$ cat src/rtl/riscvx_pkg.sv
// Shared fetch-path definitions: queue depth, bubble instruction, queue entry layout.
package riscvx_pkg;

  localparam int          FQ_DEPTH  = 2;
  localparam logic [31:0] NOP_INSTR = 32'h0000_0013;

  typedef struct packed {
    logic [31:0] pc;
    logic [31:0] instr;
    logic        misalign;
  } fq_entry_t;

endpackage

$ cat src/rtl/fetch_fifo.sv
// Small circular fetch queue with push/pop/flush and an occupancy count.
module fetch_fifo
  import riscvx_pkg::*;
#(
  parameter  int DEPTH = FQ_DEPTH,
  localparam int PW    = (DEPTH > 1) ? $clog2(DEPTH) : 1,
  localparam int CW    = $clog2(DEPTH + 1)
) (
  input  logic          clk,
  input  logic          reset,
  input  logic          push,
  input  logic          pop,
  input  logic          flush,
  input  fq_entry_t     wdata,
  output fq_entry_t     rdata,
  output logic [CW-1:0] count
);

  fq_entry_t         mem [DEPTH];
  logic [PW-1:0]     rd_ptr, wr_ptr;

  function automatic logic [PW-1:0] ptr_inc(input logic [PW-1:0] p);
    return (p == PW'(DEPTH - 1)) ? '0 : p + 1'b1;
  endfunction

  assign rdata = mem[rd_ptr];

  // Pointers and count; flush and reset both empty the queue.
  always_ff @(posedge clk) begin
    if (reset || flush) begin
      rd_ptr <= '0;
      wr_ptr <= '0;
      count  <= '0;
    end else begin
      if (push) wr_ptr <= ptr_inc(wr_ptr);
      if (pop)  rd_ptr <= ptr_inc(rd_ptr);
      count <= count + CW'(push) - CW'(pop);
    end
  end

  // Entry storage needs no reset; count decides what is visible.
  always_ff @(posedge clk) begin
    if (push && !flush && !reset) mem[wr_ptr] <= wdata;
  end

endmodule

$ cat src/rtl/instr_fetch_unit.sv
// Fetch issue/flush control in front of a 2-entry fetch queue.
// A request issued in cycle t returns data in t+1 and is pushed at the end of t+1.
module instr_fetch_unit #(
  parameter int          FQ_DEPTH  = riscvx_pkg::FQ_DEPTH,
  parameter logic [31:0] NOP_INSTR = riscvx_pkg::NOP_INSTR
) (
  input  logic        clk,
  input  logic        reset,
  input  logic [31:0] PC_next,
  input  logic        j_br,
  input  logic        HDU_stall,
  output logic        imem_en,
  output logic [31:0] imem_addr,
  input  logic [31:0] imem_rdata,
  output logic        fetch_stall,
  output logic        valid_ID,
  output logic [31:0] PC_ID,
  output logic [31:0] instr_ID,
  output logic        misalign_ID
);
  import riscvx_pkg::*;

  localparam int CW = $clog2(FQ_DEPTH + 1);
  localparam int OW = CW + 1;

  logic          inflight_q, inflight_mis_q;
  logic [31:0]   inflight_pc_q;
  logic [CW-1:0] fq_count;
  logic [OW-1:0] occ;
  logic          deq, push;
  fq_entry_t     head, push_data;

  // Issue only if the queue can absorb the response after this cycle's pop;
  // a redirect always issues because the flush makes room.
  assign valid_ID    = ~reset & (fq_count != '0) & ~j_br;
  assign deq         = valid_ID & ~HDU_stall;
  assign occ         = OW'(fq_count) + OW'(inflight_q) - OW'(deq);
  assign imem_en     = ~reset & (j_br | (occ <= OW'(1)));
  assign fetch_stall = ~imem_en;
  assign imem_addr   = {PC_next[31:2], 2'b00};

  // The response landing during a redirect belongs to the old path.
  assign push      = inflight_q & ~j_br;
  assign push_data = '{pc: inflight_pc_q, instr: imem_rdata, misalign: inflight_mis_q};

  fetch_fifo #(.DEPTH(FQ_DEPTH)) u_fifo (
    .clk   (clk),
    .reset (reset),
    .push  (push),
    .pop   (deq),
    .flush (j_br),
    .wdata (push_data),
    .rdata (head),
    .count (fq_count)
  );

  // Track the single outstanding request and the PC it was issued for.
  always_ff @(posedge clk) begin
    if (reset) begin
      inflight_q <= 1'b0;
    end else begin
      inflight_q <= imem_en;
      if (imem_en) begin
        inflight_pc_q  <= PC_next;
        inflight_mis_q <= (PC_next[1:0] != 2'b00);
      end
    end
  end

  // Head presentation; an empty queue shows a bubble.
  always_comb begin
    PC_ID       = '0;
    instr_ID    = NOP_INSTR;
    misalign_ID = 1'b0;
    if (fq_count != '0) begin
      PC_ID       = head.pc;
      instr_ID    = head.instr;
      misalign_ID = head.misalign;
    end
  end

endmodule

$ cat config.mk
export PLATFORM = asap7
export DESIGN_NAME = instr_fetch_unit
export DESIGN_NICKNAME = d
export VERILOG_FILES = /design/src/rtl/riscvx_pkg.sv /design/src/rtl/fetch_fifo.sv /design/src/rtl/instr_fetch_unit.sv
export SDC_FILE = /design/constraint.sdc
export NUM_CORES = 1
export LEC_CHECK = 0
export ABC_AREA = 1
export BUFFER_PORTS_ARGS = -buffer_cell BUFx2_ASAP7_75t_R
export CORE_ASPECT_RATIO = 1.25
export CORE_MARGIN = 1
export CORE_UTILIZATION = 51
export CORNER = BC
export CTS_CLUSTER_SIZE = 12
export DETAILED_ROUTE_END_ITERATION = 10
export GPL_TIMING_DRIVEN = 0
export PLACE_DENSITY = 0.78
export SLEW_MARGIN = 10
export SYNTH_ARGS = -nofsm -noshare
export SYNTH_HDL_FRONTEND = slang
export SYNTH_SLANG_ARGS = --single-unit
$ cat constraint.sdc
# times in ps, capacitances in fF
create_clock -name clk -period 215 [get_ports clk]
set_input_delay 43 -clock clk [delete_from_list [all_inputs] [get_ports clk]]
set_output_delay 43 -clock clk [all_outputs]
set_load 3 [all_outputs]
Yosys cells after proc, flatten, opt, wreduce, memory -nomap -nowiden
Memories as Yosys holds them, arrays and structs flattened. A register that Yosys moved wholly into a read port is not among the register bits.
Index checks and enable logic that the tools add are counted.
- flip-flop bits (word level): 38
- latch bits: 0
- memory bits (writable): 130
- bits in read-only memories: 0
- input bits: 68
- output and inout port bits: 100
- memories kept: 1
- $add $sub $neg: 6
- $mul: 0
- div/mod/pow operators: 0
- magnitude comparators: 1
- equality and inequality tests: 0
- shifts and indexed selects: 0
- mux-type cells: 9
- bitwise logic cells: 10
- reduce and logical (&&, ||, !) cells: 8
- memory list (memory ; depth ; bits a word ; read ports ; clocked after Yosys merged registers in ; write ports ; line ; RTL):
    u_fifo.mem ; 2 ; 65 ; 1 ; 1 ; 1 ; fetch_fifo.sv:19 ; fq_entry_t mem [DEPTH];
- operators by type and width (operator ; count):
    32-bit 2-to-1 mux ; 2
    1-bit 2-to-1 mux ; 7
    1-bit bitwise AND ; 5
    1-bit NOT ; 4
    2-bit nonzero test ; 2
    2-bit by 1-bit adder with 3-bit output ; 1
    3-bit by 1-bit less-or-equal comparator with 1-bit output (second input constant) ; 1
    3-bit by 1-bit subtractor with 3-bit output ; 1
    1-bit adder (second input constant) ; 2
    2-bit by 1-bit adder with 2-bit output ; 1
    1-bit logical AND ; 2
    1-bit zero test ; 2
    2-bit AND reduction ; 1
    2-bit by 1-bit subtractor with 2-bit output ; 1
    1-bit logical OR ; 1
    1-bit OR ; 1

Logic depth before layout (Yosys ltp)
Gate-level depths: netlist of the first run.
- depth after elaboration: 9
- mapped depth: 8
- depth with buffers taken out: 7

Hierarchy
A second synthesis of the first run with hierarchy kept.
- cells, all modules: 1037
- area, all modules: 125.767 µm²
- modules (own cells, without submodules) (module ; instances ; cells each ; area each (µm²)):
    fetch_fifo ; 1 ; 730 ; 88.428
    instr_fetch_unit ; 1 ; 307 ; 37.339

Least setup slack after synthesis of the first run
No wires, ideal clock.
- kind: reg-to-output
- from: register u_fifo.count[0]
- to: output port fetch_stall
- arrival time: 192.9 ps
- data required time: 172.0 ps
- path slack: -20.9 ps
- stages on the path, launching flop included: 7
- cell sequence: DFFHQNx1 > NAND2x2 > NAND3x2 > XOR2x2 > OAI21x1 > NOR2x1 > INVx1
- word-level cells in the longest chain between the ends: 9
- RTL lines (what ; line ; RTL):
    from (decl) ; fetch_fifo.sv:16 ; output logic [CW-1:0] count
    from (signal assigned) ; fetch_fifo.sv:37 ; count <= count + CW'(push) - CW'(pop);
    2-bit nonzero test ; instr_fetch_unit.sv:35 ; assign valid_ID = ~reset & (fq_count != '0) & ~j_br;
    1-bit bitwise AND (2 in a row) ; instr_fetch_unit.sv:35 ;
    1-bit bitwise AND ; instr_fetch_unit.sv:36 ; assign deq = valid_ID & ~HDU_stall;
    3-bit by 1-bit subtractor with 3-bit output * ; instr_fetch_unit.sv:37 ; assign occ = OW'(fq_count) + OW'(inflight_q) - OW'(deq);
    3-bit by 1-bit less-or-equal comparator with 1-bit output * ; instr_fetch_unit.sv:38 ; assign imem_en = ~reset & (j_br | (occ <= OW'(1)));
    1-bit OR * ; instr_fetch_unit.sv:38 ;
    1-bit bitwise AND * ; instr_fetch_unit.sv:38 ;
    net imem_en ; instr_fetch_unit.sv:12 ; output logic imem_en,
    1-bit NOT * ; instr_fetch_unit.sv:39 ; assign fetch_stall = ~imem_en;
    to (decl) ; instr_fetch_unit.sv:15 ; output logic fetch_stall,
The timed path passes the listed nets; every way through them passes the cells marked *.

Final worst setup path of the first run
- from: register u_fifo.count[0]
- to: output port imem_en
- word-level cells in the longest chain between the ends: 8
- RTL lines (what ; line):
    2-bit nonzero test ; instr_fetch_unit.sv:35
    1-bit bitwise AND (2 in a row) ; instr_fetch_unit.sv:35
    1-bit bitwise AND ; instr_fetch_unit.sv:36
    3-bit by 1-bit subtractor with 3-bit output * ; instr_fetch_unit.sv:37
    3-bit by 1-bit less-or-equal comparator with 1-bit output * ; instr_fetch_unit.sv:38
    1-bit OR * ; instr_fetch_unit.sv:38
    1-bit bitwise AND * ; instr_fetch_unit.sv:38
    to (decl) ; instr_fetch_unit.sv:12
Mark *: on every way between the ends. The rest lies on a longest branch, timed or not.

==> flow_metrics.py, run 1 <==
metrics = {
    "global_route": {
        "grt_pass1_wl_mm": 3.80,
        "grt_usage": 0.0988,
        "grt-ovfl-total": 0,
        "grt_pass1_vias": 7959,
        "grt_max_degree": 17,
    },
    "finish": {
        "final_nets": 1226,
        "num-fill-cells": 1162,
        "antenna_cells": 0,
        "drive_gt1_frac": 0.494,
        "synthToLayoutAreaGrowth_pct": 28.7,
        "design_area_sq_um": 154,
        "multi_input_comb_area_sq_um": 58.0,
        "final_core_util": 0.663,
        "regArea_sq_um": 49.3,
    },
    "timing": {
        "drv_slew": 0,
        "skew_ps": 3.50,
        "fin_hold_ws_ps": 5.81,
        "post-route-min-period_ps": 260,
        "fin_ws_ps": -45.2,
        "slew_headroom": 0.837,
        "worst_slew_pin_slew_ps": 52.1,
        "hold_viol_final": 0,
        "setup_violations": 73,
        "rsz0062_at_grt": "true",
        "max_freq_mhz": 3840,
        "setup_tns_ps": -2212,
        "fin_crit_sh": 1.21,
    },
    "setup_path": {
        "rr_endpoint": "inflight_pc_q[12]",
        "cp.arrival_ps": 217,
        "crit_path_start_kind": "flop",
        "critPathRequiredTime_ps": 172,
        "crit_type": "flop to output pin",
        "end_kind": "output pin",
        "cp_max_fo": 3,
        "reg2reg_from": "u_fifo.count[0]",
        "r2r_cells": 11,
        "r2r_slack_ps": -4,
    },
    "route": {
        "wl_m4_um": 197,
        "drc": 0,
        "drt_iter0_markers": 125,
        "vias_per_cell": 6.33,
        "first_pass_iters": 4,
        "dr_wl_m3_mm": 1.25,
        "wirelength_mm": 2.43,
        "ant_nets": 0,
        "drt-m2-wl_um": 906,
        "post_drt_wl_per_cell_um": 1.87,
        "top_layer_used": "M5",
        "via_count": 8208,
    },
    "synthesis": {
        "yosysUniqueCellTypes": 26,
        "synth_seq_area_share": 0.412,
        "yosys.area.top_type_share": 0.412,
        "syn_area_per_cell_sq_um": 0.135,
        "synth_top_area_cell": "DFFHQNx1",
        "yosysWarnings": 1,
        "ys_ff_latch": 169,
        "syn-cell-area_sq_um": 120,
        "synth_cells": 889,
        "synthTopCellsByArea": "DFFHQNx1 41%, NAND2x1 10%, NAND3x2 7.6%, OA211x2 6.0%, OA21x2 5.8%",
    },
    "clock_network": {
        "clk_latency_ps": 63,
        "clockBufferDepth": 2,
        "clockRootBuffer": "BUFx4",
        "clkSlewWorstSetupHoldPaths_ps": 13,
        "cts_made_buffers": 17,
        "cts_tree": "built",
        "cts.sinks": 169,
        "cts_max_level": 4,
    },
    "run_status": {
        "status": "complete, but fails checks",
        "violations": "negative setup slack",
    },
    "min_path": {
        "hold_end": "inflight_pc_q[14]",
        "hold_depth": 4,
        "hold_start": "PC_next[14]",
        "hp-class": "input pin to flop",
    },
    "placement": {
        "place.gp.congestion": 0.553,
        "placed_cell_area_sq_um": 135,
        "dp_hpwl_mm": 1.70,
        "io_buffers": 165,
    },
    "floorplanning": {
        "io-pin-count": 168,
        "die_width_um": 15.7,
        "coreArea_sq_um": 232,
        "die_area_sq_um": 300,
        "die_h_um": 19.1,
        "start_util": 0.515,
        "rows": 63,
    },
    "power_and_ir_drop": {
        "leakage_uw": 0.107,
        "ir_worst_vdd_mv": 10.8,
        "powerDensity_mw_per_mm2": 23400,
    },
    "run": {
        "maxCapViolCount": 0,
    },
}
==> area by class of cell <==
class | count | area share
clock inverters | 12 | 0.0132
tie cells | 2 | 0.000568
inverters | 107 | 0.0309
clock buffers | 20 | 0.0291
flip-flops and latches | 169 | 0.320
plain buffers | 96 | 0.0594
multi-input cells | 516 | 0.376
repair buffers | 249 | 0.147
well taps | 126 | 0.0239
==> cell usage in the layout (no fill, tap or decap), types with 4 or more instances in the layout <==
| cell | count |
|---|---|
| AND3x1 | 31 |
| AO21x1 | 62 |
| AOI21x1 | 4 |
| BUFx10 | 16 |
| BUFx12f | 6 |
| BUFx2 | 248 |
| BUFx3 | 18 |
| BUFx4f | 5 |
| BUFx6f | 68 |
| DFFHQNx1 | 167 |
| INVx1 | 105 |
| INVx3 | 4 |
| INVx5 | 4 |
| NAND2x1 | 137 |
| NAND2x2 | 31 |
| NAND3x2 | 31 |
| NOR2x1 | 40 |
| OA211x2 | 62 |
| OA21x2 | 68 |
| OAI21x1 | 37 |
==> routing by layer <==
layer  global-route usage  vias up
M1                      -     3351
M2                  0.210     4383
M3                  0.210      374
M4                 0.0321      100
M5                 0.0275        0
M6                      0        0
M7                      0        -
==> registers in the layout, summed over array words and instances, names as in the netlist, named ones only <==
signal and flops:
u_fifo.rd_ptr 1, inflight_q 1, inflight_mis_q 1, inflight_pc_q 32
u_fifo.wr_ptr 1, u_fifo.mem 130, u_fifo.count 2
==> how the worst max path moves through the flow <==
stage	cells after the start	startpoint	slack [ps]	to
6_report	6	u_fifo.count[0]	-45	imem_en
5_1_grt	7	u_fifo.count[0]	-53	fetch_stall
4_1_cts	7	u_fifo.count[0]	-45	fetch_stall
3_5_place_dp	8	j_br	-47	fetch_stall
3_3_place_gp	8	j_br	-48	fetch_stall
2_1_floorplan	6	u_fifo.count[1]	-13	fetch_stall
==> metrics by stage <==
step	std cells	setup WS, ps	power [uW]
after global routing	1297	-53.1	3690
after global placement	1181	-47.7	2410
after CTS	1286	-45.4	3610
after detailed placement	1181	-47.0	2420
final	1297	-45.2	3610
after floorplan	890	-13.4	2290
==> power by group <==
part	total [uW]	switching, uW	internal (uW)
clock network	1150	510	636
logic	790	354	436
registers	1670	132	1540
total	3610	996	2610
==> cell families (layout without fill, tap and decap cells) <==
logic type | after synthesis | after routing | synth area share
other | 1 | 2 | 0.000365
flip-flops | 169 | 169 | 0.412
buffers and inverters | 203 | 484 | 0.104
AO/OA/AOI/OAI | 236 | 236 | 0.207
XOR/XNOR | 2 | 2 | 0.00280
AND/OR/NAND/NOR | 278 | 278 | 0.274
==> synthesized netlist by cell type <==
library cell  number
OR4x1              1
INVx4              1
DFFHQNx1         169
INVx1            106
BUFx12f            3
NAND3x1            3
NAND3x2           31
NOR2x2             2
AND2x2             1
AND3x1            31
XOR2x1             1
NAND2x1          138
OAI21x1           37
BUFx3              4
NOR2x1            40
AO221x1            3
NAND2x2           30
OA211x2           62
OR2x2              1
BUFx2             86
XOR2x2             1
AOI21x1            4
AO21x1            62
BUFx5              3
OA21x2            68
TIELOx1            1
==> critical path, cell delays in order (launching register included) <==
cell and delay, ps:
DFFHQNx2 48, NAND2x2 13, NAND3x2 17, XOR2x2 29, OAI21x1 11, NOR2x1 15
BUFx2 20
==> repair_timing <==
action,4_1_cts,5_1_grt
hold buffers,64,0
pin swaps,7,10
endpoints found under the setup margin,99,98
resized for setup,151,16
setup buffers,8,7
gates cloned,1,4
hold endpoints to repair,67,0
Power figures use the tool's default switching activity.
==> run 2, diff against run 1 <==
--- a/config.mk
+++ b/config.mk
@@ -6,7 +6,7 @@
 export NUM_CORES = 1
 export LEC_CHECK = 0
 export ABC_AREA = 1
-export BUFFER_PORTS_ARGS = -buffer_cell BUFx2_ASAP7_75t_R
+export BUFFER_PORTS_ARGS = -buffer_cell BUFx3_ASAP7_75t_R
 export CORE_ASPECT_RATIO = 1.25
 export CORE_MARGIN = 1
 export CORE_UTILIZATION = 51
@@ -15,6 +15,7 @@
 export DETAILED_ROUTE_END_ITERATION = 10
 export GPL_TIMING_DRIVEN = 0
 export PLACE_DENSITY = 0.78
+export SKIP_LAST_GASP = 1
 export SLEW_MARGIN = 10
 export SYNTH_ARGS = -nofsm -noshare
 export SYNTH_HDL_FRONTEND = slang
==> run 2 against run 1 <==
  * The flow still finishes with violations (negative setup slack)
  * Clock skew up 0.14 ps
  * Sequential power about the same
  * Setup slack worse by 0.15 ps
  * Worst hold slack better by 0.48 ps
  * Critical path type unchanged
==> flow_metrics.py, run 2 (synthesized netlist as in run 1, its figures left out) <==
metrics = {
    "placement": {
        "dp_hpwl_mm": 1.70,
        "io_buffers": 165,
        "place.gp.congestion": 0.557,
        "placed_cell_area_sq_um": 138,
    },
    "timing": {
        "max_freq_mhz": 3840,
        "drv_slew": 0,
        "slew_headroom": 0.839,
        "setup_violations": 68,
        "post-route-min-period_ps": 260,
        "worst_slew_pin_slew_ps": 51.5,
        "skew_ps": 3.64,
        "hold_viol_final": 0,
        "fin_crit_sh": 1.21,
        "fin_ws_ps": -45.3,
        "rsz0062_at_grt": "true",
    },
    "global_route": {
        "grt_max_degree": 17,
        "grt-ovfl-total": 0,
        "grt_pass1_wl_mm": 3.86,
        "grt_usage": 0.100,
        "grt_pass1_vias": 8052,
    },
    "route": {
        "ant_nets": 0,
        "post_drt_wl_per_cell_um": 1.88,
        "wirelength_mm": 2.42,
        "via_count": 8204,
        "drc": 0,
        "drt_iter0_markers": 112,
        "top_layer_used": "M5",
        "dr_wl_m3_mm": 1.26,
        "first_pass_iters": 4,
        "drt-m2-wl_um": 869,
        "vias_per_cell": 6.37,
        "wl_m4_um": 205,
    },
    "setup_path": {
        "critPathTopFamily": "flip-flops",
        "crit_type": "flop to output pin",
        "crit_buf_inv": 2,
        "cp_max_fo": 3,
        "r2r_slack_ps": 2,
        "crit_path_start_kind": "flop",
        "end_kind": "output pin",
        "cp.arrival_ps": 217,
        "slowest_delay_ps": 49,
        "crit_slowest_cell": "DFFHQNx2",
        "path_cells": "NAND2x2 -> NAND3x2 -> XOR2x2 -> OAI21x1 -> NOR2x1 -> INVx2 -> BUFx6f",
        "critPathRequiredTime_ps": 172,
    },
    "power_and_ir_drop": {
        "powerDensity_mw_per_mm2": 23900,
        "p_int_uw": 2640,
        "leakage_uw": 0.103,
        "comb_power_share": 0.217,
        "ir_worst_vdd_mv": 8.52,
        "fin_total_pwr_uw": 3590,
        "switching_share": 0.264,
        "seq_power_share": 0.466,
        "p_sw_uw": 948,
        "clock_power_share": 0.318,
    },
    "finish": {
        "mostFrequentLayoutCell": "BUFx3",
        "multi_input_comb_area_sq_um": 57.9,
        "final_nets": 1218,
        "antenna_cells": 0,
        "synthToLayoutAreaGrowth_pct": 25.5,
        "top_regs": "u_fifo.mem: 130 flops, inflight_pc_q: 32 flops, u_fifo.count: 2 flops",
        "top_register": "u_fifo.mem",
        "regArea_sq_um": 49.3,
        "design_area_sq_um": 150,
        "num-fill-cells": 1239,
        "final_cell_mix": "180 x BUFx3, 167 x DFFHQNx1, 139 x BUFx2",
        "largest_reg_flops": 130,
        "drive_gt1_frac": 0.490,
    },
    "floorplanning": {
        "coreArea_sq_um": 232,
        "die_area_sq_um": 300,
        "start_util": 0.515,
        "die_h_um": 19.1,
        "die_width_um": 15.7,
        "io-pin-count": 168,
        "rows": 63,
    },
    "clock_network": {
        "clockRootBuffer": "BUFx4",
        "cts_made_buffers": 17,
        "cts_max_level": 4,
        "clkSlewWorstSetupHoldPaths_ps": 14,
        "clk_latency_ps": 63,
        "cts_tree": "built",
        "clockBufferDepth": 2,
        "cts.sinks": 169,
    },
    "run_status": {
        "violations": "negative setup slack",
        "status": "complete, but fails checks",
    },
    "min_path": {
        "hp-class": "input pin to flop",
    },
    "run": {
        "maxCapViolCount": 0,
    },
}
[run 2: worst paths after layout]
path	from	endpoint	depth (start not counted)
setup / recovery	u_fifo.count[0]	fetch_stall	7
hold / removal	imem_rdata[7]	u_fifo.mem[0][8]	3
setup reg to reg	u_fifo.count[0]	inflight_pc_q[11]	9
hold reg to reg	u_fifo.rd_ptr	u_fifo.rd_ptr	1
[run 2: layer usage]
metal,GRT usage,up-vias
M1,-,3335
M4,0.0299,101
M7,0,-
M5,0.0306,0
M3,0.215,390
M6,0,0
M2,0.209,4378
[run 2: timing repair]
item	4_1_cts	5_1_grt
endpoints found under the hold margin	69	0
setup buffers	9	2
cloned	0	2
hold buffers	64	0
setup endpoints to repair	99	98
gates resized for setup	25	13
pin swaps	6	0
[run 2: final cells by class]
class	count	share of cell area
multi-input combinational	516	0.385
sequential	169	0.328
timing repair buffer	241	0.135
buffer	96	0.0575
clock buffer	24	0.0334
inverter	107	0.0316
tap	126	0.0245
clock inverter	7	0.00398
tie	2	0.000582
[run 2: power by group through the flow]
stage          Sequential [uW]  Clock, uW  Combinational, uW
5_1_grt                   1680       1180                817
6_report                  1670       1140                778
3_3_place_gp              1710          0                733
2_1_floorplan             1700          0                595
3_5_place_dp              1710          0                739
4_1_cts                   1670       1150                776
[run 2: through the flow]
stage	util	setup TNS, ps	cells	hold WS [ps]	setup slack [ps]
after floorplan	-	-13.4	890	41.5	-13.4
after global placement	0.593	-813	1181	42.2	-41.9
after detailed placement	0.593	-799	1181	42.9	-41.4
after CTS	0.644	-2833	1285	4.37	-47.0
after global routing	0.647	-3259	1288	3.27	-53.5
final	0.647	-2697	1288	6.29	-45.3
[run 2: tightest hold or removal path: cells and delay by family]
kind,cells,cell delay [ps]
buffers and inverters,2,23
AO/OA/AOI/OAI,1,16
